### src/rtl/alu_mul_seq_pkg.sv
// -----------------------------------------------------------------------------
// alu_mul_seq_pkg
// Shared types and constants for the sequential shift-and-add multiplier.
//   state_t      : controller states (2-bit)
//   ALU_*        : opcodes of the shared alu datapath
// -----------------------------------------------------------------------------
package alu_mul_seq_pkg;

    typedef enum logic [1:0] {
        IDLE  = 2'b00,
        ADD   = 2'b01,
        SHIFT = 2'b10,
        DONE  = 2'b11
    } state_t;

    localparam logic [1:0] ALU_ADD = 2'b00;
    localparam logic [1:0] ALU_SUB = 2'b01;
    localparam logic [1:0] ALU_AND = 2'b10;
    localparam logic [1:0] ALU_OR  = 2'b11;

endpackage

### src/rtl/alu_mul_seq_alu.sv
// -----------------------------------------------------------------------------
// alu
// Combinational N-bit ALU shared by the multiplier controller.
// Ports:
//   i_a, i_b     : N-bit operands
//   i_ctrl       : 00 add, 01 sub (a - b), 10 and, 11 or
//   o_result     : N-bit result
//   o_carry_out  : carry of add; no-borrow flag of sub; 0 for logic ops
// -----------------------------------------------------------------------------
module alu
    import alu_mul_seq_pkg::*;
#(
    parameter int N = 8
) (
    input  logic [N-1:0] i_a,
    input  logic [N-1:0] i_b,
    input  logic [1:0]   i_ctrl,
    output logic [N-1:0] o_result,
    output logic         o_carry_out
);

    always_comb begin
        o_result    = '0;
        o_carry_out = 1'b0;
        case (i_ctrl)
            ALU_ADD: {o_carry_out, o_result} = {1'b0, i_a} + {1'b0, i_b};
            ALU_SUB: {o_carry_out, o_result} = {1'b0, i_a} + {1'b0, ~i_b} + (N+1)'(1);
            ALU_AND: o_result = i_a & i_b;
            default: o_result = i_a | i_b;
        endcase
    end

endmodule

### src/rtl/alu_mul_seq.sv
// -----------------------------------------------------------------------------
// alu_mul_seq
// Multi-cycle unsigned N x N -> 2N shift-and-add multiplier. One shared alu
// (always ADD) accumulates the multiplicand into the high half; the low half
// starts as the multiplier and is shifted out while product bits shift in.
// Ports:
//   i_clk      : clock, rising edge
//   i_reset    : asynchronous, active-high reset
//   i_start    : request, sampled only in IDLE
//   i_a, i_b   : multiplicand / multiplier, captured on accepted start
//   o_busy     : high in every state except IDLE
//   o_done     : one-cycle pulse in DONE
//   o_product  : {hi, lo}, valid from DONE, held until next accepted start
// Build option:
//   ALU_MUL_SEQ_SKIP_ZERO_EN : when defined, a zero multiplier bit skips the
//   ALU cycle and shifts directly in ADD (latency N + popcount(b)).
// -----------------------------------------------------------------------------
module alu_mul_seq
    import alu_mul_seq_pkg::*;
#(
    parameter int N = 8
) (
    input  logic           i_clk,
    input  logic           i_reset,
    input  logic           i_start,
    input  logic [N-1:0]   i_a,
    input  logic [N-1:0]   i_b,
    output logic           o_busy,
    output logic           o_done,
    output logic [2*N-1:0] o_product
);

    localparam int CW = $clog2(N) + 1;
    localparam logic [CW-1:0] LAST_CNT = CW'(N - 1);

    state_t        r_state;
    state_t        w_next;
    logic [N-1:0]  r_mcand;
    logic [N-1:0]  r_hi;
    logic [N-1:0]  r_lo;
    logic          r_carry;
    logic [CW-1:0] r_cnt;

    logic [N-1:0]  w_alu_b;
    logic [N-1:0]  w_alu_res;
    logic          w_alu_co;
    logic          w_last;
    logic          w_skip;

    assign w_alu_b = r_lo[0] ? r_mcand : '0;
    // cnt + 1 == N, evaluated before the increment
    assign w_last  = (r_cnt == LAST_CNT);

`ifdef ALU_MUL_SEQ_SKIP_ZERO_EN
    assign w_skip = ~r_lo[0];
`else
    assign w_skip = 1'b0;
`endif

    alu #(.N(N)) m_alu (
        .i_a         (r_hi),
        .i_b         (w_alu_b),
        .i_ctrl      (ALU_ADD),
        .o_result    (w_alu_res),
        .o_carry_out (w_alu_co)
    );

    always_ff @(posedge i_clk or posedge i_reset) begin
        if (i_reset) begin
            r_state <= IDLE;
        end else begin
            r_state <= w_next;
        end
    end

    always_comb begin
        w_next = r_state;
        case (r_state)
            IDLE:    if (i_start) w_next = ADD;
            ADD:     if (w_skip) w_next = w_last ? DONE : ADD;
                     else        w_next = SHIFT;
            SHIFT:   w_next = w_last ? DONE : ADD;
            default: w_next = IDLE;
        endcase
    end

    always_ff @(posedge i_clk or posedge i_reset) begin
        if (i_reset) begin
            r_mcand <= '0;
            r_hi    <= '0;
            r_lo    <= '0;
            r_carry <= 1'b0;
            r_cnt   <= '0;
        end else begin
            case (r_state)
                IDLE: begin
                    if (i_start) begin
                        r_mcand <= i_a;
                        r_lo    <= i_b;
                        r_hi    <= '0;
                        r_carry <= 1'b0;
                        r_cnt   <= '0;
                    end
                end
                ADD: begin
                    if (w_skip) begin
                        // carry is always 0 here (cleared by the previous shift)
                        {r_hi, r_lo} <= {1'b0, r_hi, r_lo[N-1:1]};
                        r_cnt        <= r_cnt + CW'(1);
                    end else begin
                        r_hi    <= w_alu_res;
                        r_carry <= w_alu_co;
                    end
                end
                SHIFT: begin
                    // ADD carry re-enters at the top so it is never lost
                    {r_carry, r_hi, r_lo} <= {1'b0, r_carry, r_hi, r_lo[N-1:1]};
                    r_cnt                 <= r_cnt + CW'(1);
                end
                default: ;
            endcase
        end
    end

    assign o_busy    = (r_state != IDLE);
    assign o_done    = (r_state == DONE);
    assign o_product = {r_hi, r_lo};

endmodule

### config.mk
export PLATFORM = asap7
export DESIGN_NAME = alu_mul_seq
export DESIGN_NICKNAME = d
export VERILOG_FILES = /design/src/rtl/alu_mul_seq_pkg.sv /design/src/rtl/alu_mul_seq_alu.sv /design/src/rtl/alu_mul_seq.sv
export SDC_FILE = /design/constraint.sdc
export NUM_CORES = 1
export LEC_CHECK = 0
export ABC_AREA = 1
export ABC_CLOCK_PERIOD_IN_PS = 250
export BUFFER_PORTS_ARGS = -buffer_cell BUFx4_ASAP7_75t_R
export CORE_UTILIZATION = 55
export CORNER = BC
export CTS_CLUSTER_SIZE = 20
export DETAILED_ROUTE_END_ITERATION = 16
export GPL_TIMING_DRIVEN = 0
export MAX_ROUTING_LAYER = M5
export PLACE_DENSITY = 0.86
export RECOVER_POWER = 50
export SLEW_MARGIN = 10
export SYNTH_ARGS = -nofsm -noshare
export SYNTH_HDL_FRONTEND = slang
export SYNTH_SLANG_ARGS = --single-unit
### constraint.sdc
# times in ps, capacitances in fF
create_clock -name i_clk -period 250 [get_ports i_clk]
set_input_delay 0 -clock i_clk [delete_from_list [all_inputs] [get_ports i_clk]]
set_output_delay 0 -clock i_clk [all_outputs]
set_load 0.5 [all_outputs]
==> impl_results.md, run 1 <==
- Placer Congestion: 0.570
- Die area: 90.4 sq um
- Xor/xnor share of the synthesized area: 3.15%
- Hold Crit Start: i_b[4]
- Max Root-Sink Buffers: 2
- Syn-to-layout area delta: 28.5%
- Post-Syn Area: 31.0 sq um
- First drt pass iteration count: 4
- Global-route wire length before repair: 959 um
- DPL Wire Length: 447 um
- CTS tree: done
- CP Launch Type: register
- Via count: 2335
- Dpl ws: 19.5 ps
- Final hold vios: 0
- Unique masters post-synth: 25
- Grt ovf: 0
- Drt drc: 0
- CP cell instances: BUFx12f -> NOR2x2 -> NAND2x2 -> INVx2 -> FAx1 -> NOR2x2 -> NAND2x1 -> AOI21x1 -> AOI21x1 -> NAND2x1 -> AOI21x1
- Peak per-stage delay on the critical path: 58 ps
- Post-DRT Antenna Nets: 0
- Run status: finished clean
- Leakage: 0.0204 uW
- Hold slack final: 1.03 ps
- Tightest Pin Transition: 194 ps
- Ports: 37
- Largest family of logic cells by synthesized area: simple AND/OR/NAND/NOR gates
- Placed Cells incl. Taps: 362
- Slowest cell on crit path: DFFASRHQNx1
- Routed WL: 579 um
- Initial DRC count: 39
- Root buffer cell: BUFx2
- Max-slew violations: 0
- Vias/cell: 5.99
- Delay-heaviest family, CP: simple AND/OR/NAND/NOR gates
- DR WL M3: 286 um
- Hold EP: r_lo[4]
- Critical Path RT: 275 ps
- Arrival time worst endpoint: 262 ps
- Final instance area: 39.8 sq um
- Setup ws final: 12.4 ps
- CP Class: register to register
- VDD IR max: 0.00699 V
- Clk sink count: 31
- Clk Latency, worst-skew pair: 38 ps
- Setup crit end kind: register
- Ys Warns: 1
- Fin crit share: 95.0%
- Mean Syn Cell Area: 0.128 sq um
- Power Density: 35300 nW/um^2
- FF-to-FF path depth: 11
- Count of cells resized by post-cts repair: 0
- Final net count: 355
- H-tree levels: 2
- Hold Crit Class: input port to register
- Setup TNS Final: 0 ps
- Antenna Cells: 0
- GRT Util Overall: 11.0%
- Crit path max fanout: 10
- Layout Skew: 3.10 ps
- Relative slew slack: 39.2%
- M2 Wirelength: 217 um
- Routed length per instance: 1.48 um
- Core footprint: 54.3 sq um
- Die X: 9.51 um
- Post-CTS setup buffer count: 0
- Hold-fix buffers at CTS: 17
- Pin count of the biggest net entering global routing: 32
- Crit path buf inv count: 2
- Finished Layout Cells: 390
- Clock period minus worst slack: 238 ps
- Worst r2r src: r_lo[0]
- Post-placement cell area: 37.6 sq um
- Initial core utilization: 57.1%
- Num CTS Buffers: 5
- Std-Cell Rows: 27
- Seq cells post-synth: 31
- Max Cap Violations: 0
- RSZ-0062 raised after global routing: no
- Post-synthesis adder-cell area fraction: 0.659%
- IO Port Bufs: 36
- Most frequent CP cell: AOI21x1
- Setup violators final: 0
- Reg2reg end: r_hi[6]
- Post-synthesis simple-gate area fraction: 26.0%
- Chip Height: 9.51 um
- Compound-gate portion of the synthesized area: 24.3%
- Hold Crit Depth: 4
- Vias in the first global route: 2210
- Post-synthesis cell count: 242
- Sequential cell area fraction in the yosys report: 37.9%
- Clock transition at the registers of the reported paths: 22 ps
- Worst R2R Setup Slack: 12 ps
- Share of layout cells above drive strength 1: 31.8%
- Fmax: 4210 MHz
- M4 wire length: 54 um
[through the flow]
step | util (%) | power (uW)
after CTS | 72.9 | 1410
after global routing | 73.3 | 1460
after floorplan | - | 1110
after detailed placement | 69.1 | 1270
after global placement | 69.1 | 1260
final | 73.3 | 1400
[kinds of logic after synthesis]
group	count (synthesis)
flops	31
other cells	1
compound gates	72
fa+ha+maj	1
buf+inv	46
simple gates	85
xor+xnor	6
[report_power, final]
| part | internal [uW] | total (uW) | switching [uW] | leakage (uW) |
|---|---|---|---|---|
| registers | 287 | 374 | 86.5 | 0.00350 |
| clock network | 65.2 | 133 | 67.5 | 0.000587 |
| logic | 412 | 898 | 486 | 0.0163 |
| total | 764 | 1400 | 640 | 0.0204 |
[routing by layer]
layer / vias to the layer above / global-route usage (%) / share of wire (%)
M4: 27 / 3.08 / 9.3
M2: 1264 / 18.1 / 37
M1: 924 / - / -
M5: 0 / 2.83 / 3.6
M6: 0 / - / 0
M3: 120 / 17.3 / 49
M7: - / - / 0
[cell type report]
class,count,area (sq um)
Fill cell,263,14.5
Clock buffer,7,0.714
Buffer,6,0.627
Tap cell,54,1.57
Tie cell,31,1.36
Timing Repair Buffer,56,5.13
Inverter,40,1.81
Sequential cell,31,11.8
Clock inverter,1,0.0875
Multi-Input combinational cell,164,16.8
[state kept, by name (all words and copies together), names as in the netlist]
| name | cells |
|---|---|
| r_mcand | 8 |
| r_cnt | 4 |
| r_lo | 8 |
| r_carry | 1 |
| r_hi | 8 |
| r_state | 2 |
[how the worst max path moves through the flow]
stage / from / to / slack, ps / cells after the start
2_1_floorplan: r_lo[0] / r_hi[6] / 32 / 11
3_3_place_gp: r_lo[0] / r_hi[6] / 20 / 11
3_5_place_dp: r_lo[0] / r_hi[6] / 19 / 11
4_1_cts: r_lo[0] / r_hi[6] / 15 / 11
5_1_grt: r_lo[0] / r_hi[6] / 6 / 11
6_report: r_lo[0] / r_hi[6] / 12 / 11
[Yosys cell counts, drive strengths merged]
master | instances | area (sq um)
DFFASRHQN | 31 | 11.8
AND3 | 13 | 1.14
AO221 | 2 | 0.292
AO32 | 1 | 0.117
INV | 40 | 1.81
XOR2 | 6 | 0.977
BUF | 6 | 0.627
AND2 | 5 | 0.437
OAI22 | 1 | 0.146
AO21 | 26 | 2.27
OR2 | 1 | 0.0875
OAI21 | 12 | 1.40
TIEHI | 1 | 0.0437
NAND3 | 1 | 0.160
NAND2 | 28 | 2.57
AND4 | 1 | 0.102
FA | 1 | 0.204
AOI21 | 17 | 1.98
NOR2 | 36 | 3.56
OA21 | 13 | 1.33
[placed cells by master (no fill, tap or decap), types with 7 or more instances in the layout]
master | Yosys | layout
AO21x1 | 26 | 26
NOR2x1 | 29 | 29
AND3x1 | 13 | 13
NAND2x1 | 26 | 26
OAI21x1 | 12 | 12
BUFx4 | 0 | 36
BUFx2 | 5 | 30
NOR2x2 | 7 | 7
DFFASRHQNx1 | 31 | 31
AOI21x1 | 17 | 17
OA21x2 | 13 | 13
INVx1 | 36 | 36
TIEHIx1 | 1 | 31
[worst reg2reg max path: stages (launching register included)]
cell and delay (ps):
DFFASRHQNx1 58, BUFx12f 21, NOR2x2 19, NAND2x2 13
INVx2 9, FAx1 29, NOR2x2 18, NAND2x1 12
AOI21x1 14, AOI21x1 12, NAND2x1 9, AOI21x1 10
Note: power is estimated with default switching activity, not from simulation.
==> run 2, diff against run 1 <==
--- a/config.mk
+++ b/config.mk
@@ -8,14 +8,15 @@
 export ABC_AREA = 1
 export ABC_CLOCK_PERIOD_IN_PS = 250
 export BUFFER_PORTS_ARGS = -buffer_cell BUFx4_ASAP7_75t_R
-export CORE_UTILIZATION = 55
+export CORE_UTILIZATION = 57
 export CORNER = BC
 export CTS_CLUSTER_SIZE = 20
 export DETAILED_ROUTE_END_ITERATION = 16
-export GPL_TIMING_DRIVEN = 0
+export GPL_TIMING_DRIVEN = 1
 export MAX_ROUTING_LAYER = M5
-export PLACE_DENSITY = 0.86
+export PLACE_DENSITY = 0.88
 export RECOVER_POWER = 50
+export SETUP_SLACK_MARGIN = 15.0
 export SLEW_MARGIN = 10
 export SYNTH_ARGS = -nofsm -noshare
 export SYNTH_HDL_FRONTEND = slang
==> impl_results.md, run 2 (synthesis results as in run 1) <==
- Routed length per instance: 1.43 um (was 1.48 um)
- Dpl ws: 26.8 ps (was 19.5 ps)
- First drt pass iteration count: 3 (was 4)
- Leakage: 0.0203 uW (was 0.0204 uW)
- Peak per-stage delay on the critical path: 67 ps (was 58 ps)
- VDD IR max: 0.00740 V (was 0.00699 V)
- Count of cells resized by post-cts repair: 0 (unchanged)
- Crit path launch: r_lo[0] (unchanged)
- Initial DRC count: 24 (was 39)
- Clock Power Share: 9.4% (about the same)
- Crit path max fanout: 6 (was 10)
- Chip Height: 9.37 um (was 9.51 um)
- Setup violators final: 0 (unchanged)
- CP Launch Type: register (unchanged)
- P_sw: 640 uW (about the same)
- Max Root-Sink Buffers: 2 (unchanged)
- Crit path buf inv count: 1 (was 2)
- Die X: 9.37 um (was 9.51 um)
- Setup ws final: 23.0 ps (was 12.4 ps)
- Hold-fix buffers at CTS: 17 (unchanged)
- Die area: 87.9 sq um (was 90.4 sq um)
- Tightest Pin Transition: 191 ps (was 194 ps)
- Delay-heaviest family, CP: flip-flops (was simple AND/OR/NAND/NOR gates)
- Hold slack final: 1.28 ps (was 1.03 ps)
- CP cell instances: BUFx6f -> NOR2x2 -> FAx1 -> NOR2x2 -> NAND2x1 -> AOI21x1 -> AOI21x1 -> NAND2x1 -> AOI21x1 (was BUFx12f -> NOR2x2 -> NAND2x2 -> INVx2 -> FAx1 -> NOR2x2 -> NAND2x1 -> AOI21x1 -> AOI21x1 -> NAND2x1 -> AOI21x1)
- Vias/cell: 5.97 (was 5.99)
- Number of filler cells placed in the layout: 258 (was 263)
- Fmax: 4410 MHz (was 4210 MHz)
- Reg2reg end: r_hi[6] (unchanged)
- Clock transition at the registers of the reported paths: 25 ps (was 22 ps)
- Hold Crit Class: input port to register (unchanged)
- Post-DRT Antenna Nets: 0 (unchanged)
- Global-route wire length before repair: 930 um (was 959 um)
- PnR Total Power: 1400 uW (about the same)
- Power Density: 35200 nW/um^2 (was 35300 nW/um^2)
- Biggest regs: r_hi x8, r_lo x8, r_mcand x8 (unchanged)
- Part of the power in registers: 27.2% (was 26.6%)
- Via count: 2336 (was 2335)
- Grt ovf: 0 (unchanged)
- Relative slew slack: 40.3% (was 39.2%)
- Clock period minus worst slack: 227 ps (was 238 ps)
- Hold Crit Depth: 4 (unchanged)
- RSZ-0062 raised after global routing: no (unchanged)
- Root buffer cell: BUFx2 (unchanged)
- H-tree levels: 2 (unchanged)
- Clk Latency, worst-skew pair: 38 ps (about the same)
- Most common cell after layout, fill and taps aside: INVx1
- Switch share: 45.7% (was 45.6%)
- Run status: finished clean (unchanged)
- Setup TNS Final: 0 ps (unchanged)
- DPL Wire Length: 433 um (was 447 um)
- Setup crit end kind: register (unchanged)
- P_int: 760 uW (was 764 uW)
- Fin crit share: 90.8% (was 95.0%)
- Initial core utilization: 57.9% (was 57.1%)
- GRT Util Overall: 10.7% (was 11.0%)
- Logic pwr share: 63.5% (was 63.9%)
- Vias in the first global route: 2185 (was 2210)
- Pin count of the biggest net entering global routing: 32 (unchanged)
- Antenna Cells: 0 (unchanged)
- Clk sink count: 31 (unchanged)
- Syn-to-layout area delta: 28.4% (was 28.5%)
- IO Port Bufs: 36 (unchanged)
- Placed Cells incl. Taps: 362 (unchanged)
- Most frequent CP cell: AOI21x1 (unchanged)
- Post-CTS setup buffer count: 0 (unchanged)
- CTS tree: done (unchanged)
- Critical Path RT: 276 ps (was 275 ps)
- Core footprint: 53.5 sq um (was 54.3 sq um)
- Ports: 37 (unchanged)
- Final hold vios: 0 (unchanged)
- Slowest cell on crit path: DFFASRHQNx1 (unchanged)
- Worst R2R Setup Slack: 23 ps (was 12 ps)
- Max Cap Violations: 0 (unchanged)
- Drt drc: 0 (unchanged)
- Final net count: 356 (was 355)
- Share of layout cells above drive strength 1: 31.8% (about the same)
- FF-to-FF path depth: 9 (was 11)
- Routed WL: 560 um (was 579 um)
- Hold EP: r_lo[2] (was r_lo[4])
- Max-slew violations: 0 (unchanged)
- Commonest cells after routing, fill and taps aside: INVx1 (37), BUFx4 (36), DFFASRHQNx1 (31), TIEHIx1 (31), NOR2x1 (29) (was INVx1 (36), BUFx4 (36), DFFASRHQNx1 (31), TIEHIx1 (31), BUFx2 (30))
- Layout Skew: 3.14 ps (was 3.10 ps)
- Arrival time worst endpoint: 253 ps (was 262 ps)
- Std-Cell Rows: 27 (unchanged)
- Hold Crit Start: i_b[2] (was i_b[4])
- Placer Congestion: 0.582 (was 0.570)
- Finished Layout Cells: 391 (was 390)
- Worst r2r src: r_lo[0] (unchanged)
- Num CTS Buffers: 5 (unchanged)
- CP Class: register to register (unchanged)
[run 2: changes by cell type in the layout (fill, tap and decap cells not counted), sizes merged]
| cell | before | now |
|---|---|---|
| INV | 41 | 42 |
[run 2: through the flow]
stage | cell area, sq um | utilization (%)
final | 39.8 | 74.3
after global routing | 39.8 | 74.3
after CTS | 39.5 | 73.8
after detailed placement | 37.5 | 70.1
after global placement | 37.5 | 70.1
after floorplan | 32.3 | -
[run 2: layer usage]
metal | vias to the layer above | track usage (%) | share of wire (%) | routed length, um
M3 | 113 | 16.6 | 50 | 281
M6 | 0 | - | 0 | 0
M5 | 0 | 2.70 | 3.0 | 17
M1 | 927 | - | - | -
M4 | 21 | 2.53 | 9.6 | 54
M2 | 1275 | 18.1 | 37 | 206
M7 | - | - | 0 | 0
[run 2: cell type report]
cell class / count / area (sq um) / share of cell area [%]
Multi-Input combinational cell: 164 / 16.8 / 42.1
Sequential cell: 31 / 11.8 / 29.5
Timing Repair Buffer: 63 / 5.79 / 14.5
Inverter: 40 / 1.79 / 4.51
Tap cell: 54 / 1.57 / 3.96
Tie cell: 31 / 1.36 / 3.41
Clock buffer: 6 / 0.598 / 1.50
Clock inverter: 2 / 0.175 / 0.440
[run 2: worst max path at each step]
| stage | to | cells after the start | slack [ps] |
|---|---|---|---|
| floorplan | r_hi[6] | 11 | 32 |
| global placement | r_hi[6] | 9 | 30 |
| detailed placement | r_hi[6] | 9 | 27 |
| CTS | r_hi[6] | 9 | 23 |
| global route | r_hi[6] | 10 | 15 |
| finish | r_hi[6] | 9 | 23 |
[run 2: worst register-to-register path, stage delays in order (launching register included)]
cell and delay, ps:
DFFASRHQNx1 67, BUFx6f 24, NOR2x2 14, FAx1 36, NOR2x2 18, NAND2x1 12
AOI21x1 14, AOI21x1 12, NAND2x1 9, AOI21x1 9
[run 2: power groups by stage]
stage / Clock, uW / Sequential, uW / Combinational [uW]
after floorplan: 0 / 370 / 737
after global placement: 0 / 386 / 870
after detailed placement: 0 / 385 / 881
after CTS: 132 / 381 / 889
after global routing: 138 / 386 / 928
final: 131 / 380 / 888
==> run 3, diff against run 2 <==
--- a/config.mk
+++ b/config.mk
@@ -15,7 +15,6 @@
 export GPL_TIMING_DRIVEN = 1
 export MAX_ROUTING_LAYER = M5
 export PLACE_DENSITY = 0.88
-export RECOVER_POWER = 50
 export SETUP_SLACK_MARGIN = 15.0
 export SLEW_MARGIN = 10
 export SYNTH_ARGS = -nofsm -noshare
==> impl_results.md, run 3 (synthesis results as in run 1) <==
- DPL Wire Length: 433 um (unchanged)
- Dpl ws: 26.8 ps (unchanged)
- Delay-heaviest family, CP: flip-flops (unchanged)
- Clk sink count: 31 (unchanged)
- Clock period minus worst slack: 227 ps (unchanged)
- Max Root-Sink Buffers: 2 (unchanged)
- Placer Congestion: 0.582 (unchanged)
- Share of layout cells above drive strength 1: 32.0% (was 31.8%)
- Pin count of the biggest net entering global routing: 32 (unchanged)
- Die area: 87.9 sq um (unchanged)
- Initial DRC count: 24 (unchanged)
- Grt ovf: 0 (unchanged)
- Arrival time worst endpoint: 253 ps (about the same)
- CP cell instances: BUFx6f -> NOR2x2 -> FAx1 -> NOR2x2 -> NAND2x1 -> AOI21x1 -> AOI21x1 -> NAND2x1 -> AOI21x1 (unchanged)
- Std-Cell Rows: 27 (unchanged)
- Clk Latency, worst-skew pair: 38 ps (about the same)
- Post-DRT Antenna Nets: 0 (unchanged)
- Initial core utilization: 57.9% (unchanged)
- PnR Total Power: 1400 uW (about the same)
- Layout Skew: 3.14 ps (unchanged)
- Syn-to-layout area delta: 28.5% (was 28.4%)
- Drt drc: 0 (unchanged)
- IO Port Bufs: 36 (unchanged)
- Antenna Cells: 0 (unchanged)
- Setup TNS Final: 0 ps (unchanged)
- Routed length per instance: 1.43 um (unchanged)
- VDD IR max: 0.00740 V (about the same)
- Setup violators final: 0 (unchanged)
- Final net count: 356 (unchanged)
- Final hold vios: 0 (unchanged)
- Global-route wire length before repair: 930 um (unchanged)
- Max Cap Violations: 0 (unchanged)
- Slowest cell on crit path: DFFASRHQNx1 (unchanged)
- GRT Util Overall: 10.7% (unchanged)
- Commonest cells after routing, fill and taps aside: INVx1 (36), BUFx4 (36), DFFASRHQNx1 (31), TIEHIx1 (31), NOR2x1 (29) (was INVx1 (37), BUFx4 (36), DFFASRHQNx1 (31), TIEHIx1 (31), NOR2x1 (29))
- Clock transition at the registers of the reported paths: 25 ps (about the same)
- Chip Height: 9.37 um (unchanged)
- Setup crit end kind: register (unchanged)
- Ports: 37 (unchanged)
- Tightest Pin Transition: 191 ps (unchanged)
- Fmax: 4410 MHz (unchanged)
- Vias/cell: 5.97 (unchanged)
- Placed Cells incl. Taps: 362 (unchanged)
- Setup ws final: 23.0 ps (unchanged)
- Fin crit share: 90.8% (unchanged)
- Post-CTS setup buffer count: 0 (unchanged)
- First drt pass iteration count: 3 (unchanged)
- Leakage: 0.0204 uW (was 0.0203 uW)
- CP Class: register to register (unchanged)
- Core footprint: 53.5 sq um (unchanged)
- H-tree levels: 2 (unchanged)
- RSZ-0062 raised after global routing: no (unchanged)
- Routed WL: 560 um (unchanged)
- Vias in the first global route: 2185 (unchanged)
- Num CTS Buffers: 5 (unchanged)
- Most frequent CP cell: AOI21x1 (unchanged)
- Count of cells resized by post-cts repair: 0 (unchanged)
- Finished Layout Cells: 391 (unchanged)
- CTS tree: done (unchanged)
- Biggest regs: r_hi x8, r_lo x8, r_mcand x8 (unchanged)
- Via count: 2336 (unchanged)
- Critical Path RT: 276 ps (about the same)
- Die X: 9.37 um (unchanged)
- Hold Crit Class: input port to register (unchanged)
- CP Launch Type: register (unchanged)
- Peak per-stage delay on the critical path: 67 ps (about the same)
- Run status: finished clean (unchanged)
- Power Density: 35200 nW/um^2 (about the same)
- Crit path max fanout: 6 (unchanged)
- Crit path buf inv count: 1 (unchanged)
- Root buffer cell: BUFx2 (unchanged)
- Relative slew slack: 40.3% (unchanged)
- Max-slew violations: 0 (unchanged)
[run 3: cell types whose count changed in the layout (fill, tap and decap cells not counted)]
cell | previous run | this run
INVx2 | 3 | 4
INVx1 | 37 | 36
[run 3: through the flow]
step / area [sq um] / hold slack [ps] / util (%)
2_1_floorplan: 32.3 / 4.88 / -
3_3_place_gp: 37.5 / 21.8 / 70.1
3_5_place_dp: 37.5 / 22.0 / 70.1
4_1_cts: 39.5 / 0.185 / 73.8
5_1_grt: 39.8 / 0.236 / 74.4
6_report: 39.8 / 1.28 / 74.4
[run 3: cell type report]
cell class              count  area [sq um]
clock buffers               6         0.598
clock inverters             2         0.175
fillers                   257          13.7
inverters                  40          1.81
multi-input cells         164          16.8
flip-flops and latches     31          11.8
well taps                  54          1.57
tie cells                  31          1.36
repair buffers             63          5.79
[run 3: path summary, 6_finish.rpt]
kind	startpoint	endpoint	slack, ps	depth (start not counted)
worst min register to register	r_carry	r_carry	40	1
max in group asynchronous	i_reset	r_mcand[1]	208	2
min in group asynchronous	i_reset	r_cnt[2]	12	2
worst min-delay path	i_b[2]	r_lo[2]	1	4
worst max register to register	r_lo[0]	r_hi[6]	23	9
worst max-delay path	r_lo[0]	r_hi[6]	23	9
[run 3: metal layers]
layer  part of all wire [%]  global-route usage, %  up-vias  wire (um)
M1                        -                      -      927          -
M2                       37                   18.1     1275        206
M3                       50                   16.6      113        281
M4                      9.6                   2.53       21         54
M5                      3.0                   2.70        0         17
M6                        0                      -        0          0
M7                        0                      -        -          0
[run 3: timing repair]
item | CTS | global route
hold endpoints to repair | 8 | 4
hold buffers | 17 | 4
setup endpoints to repair | 0 | 0
[run 3: worst register-to-register path: stages, from the launching register on]
cell and delay, ps:
DFFASRHQNx1 67, BUFx6f 24, NOR2x2 14, FAx1 36, NOR2x2 18, NAND2x1 12
AOI21x1 14, AOI21x1 12, NAND2x1 9, AOI21x1 9
[run 3: where the power goes]
| part | switching, uW | internal, uW | total [uW] |
|---|---|---|---|
| Clock | 72.1 | 59.1 | 131 |
| Sequential | 93.6 | 287 | 381 |
| Combinational | 475 | 414 | 888 |
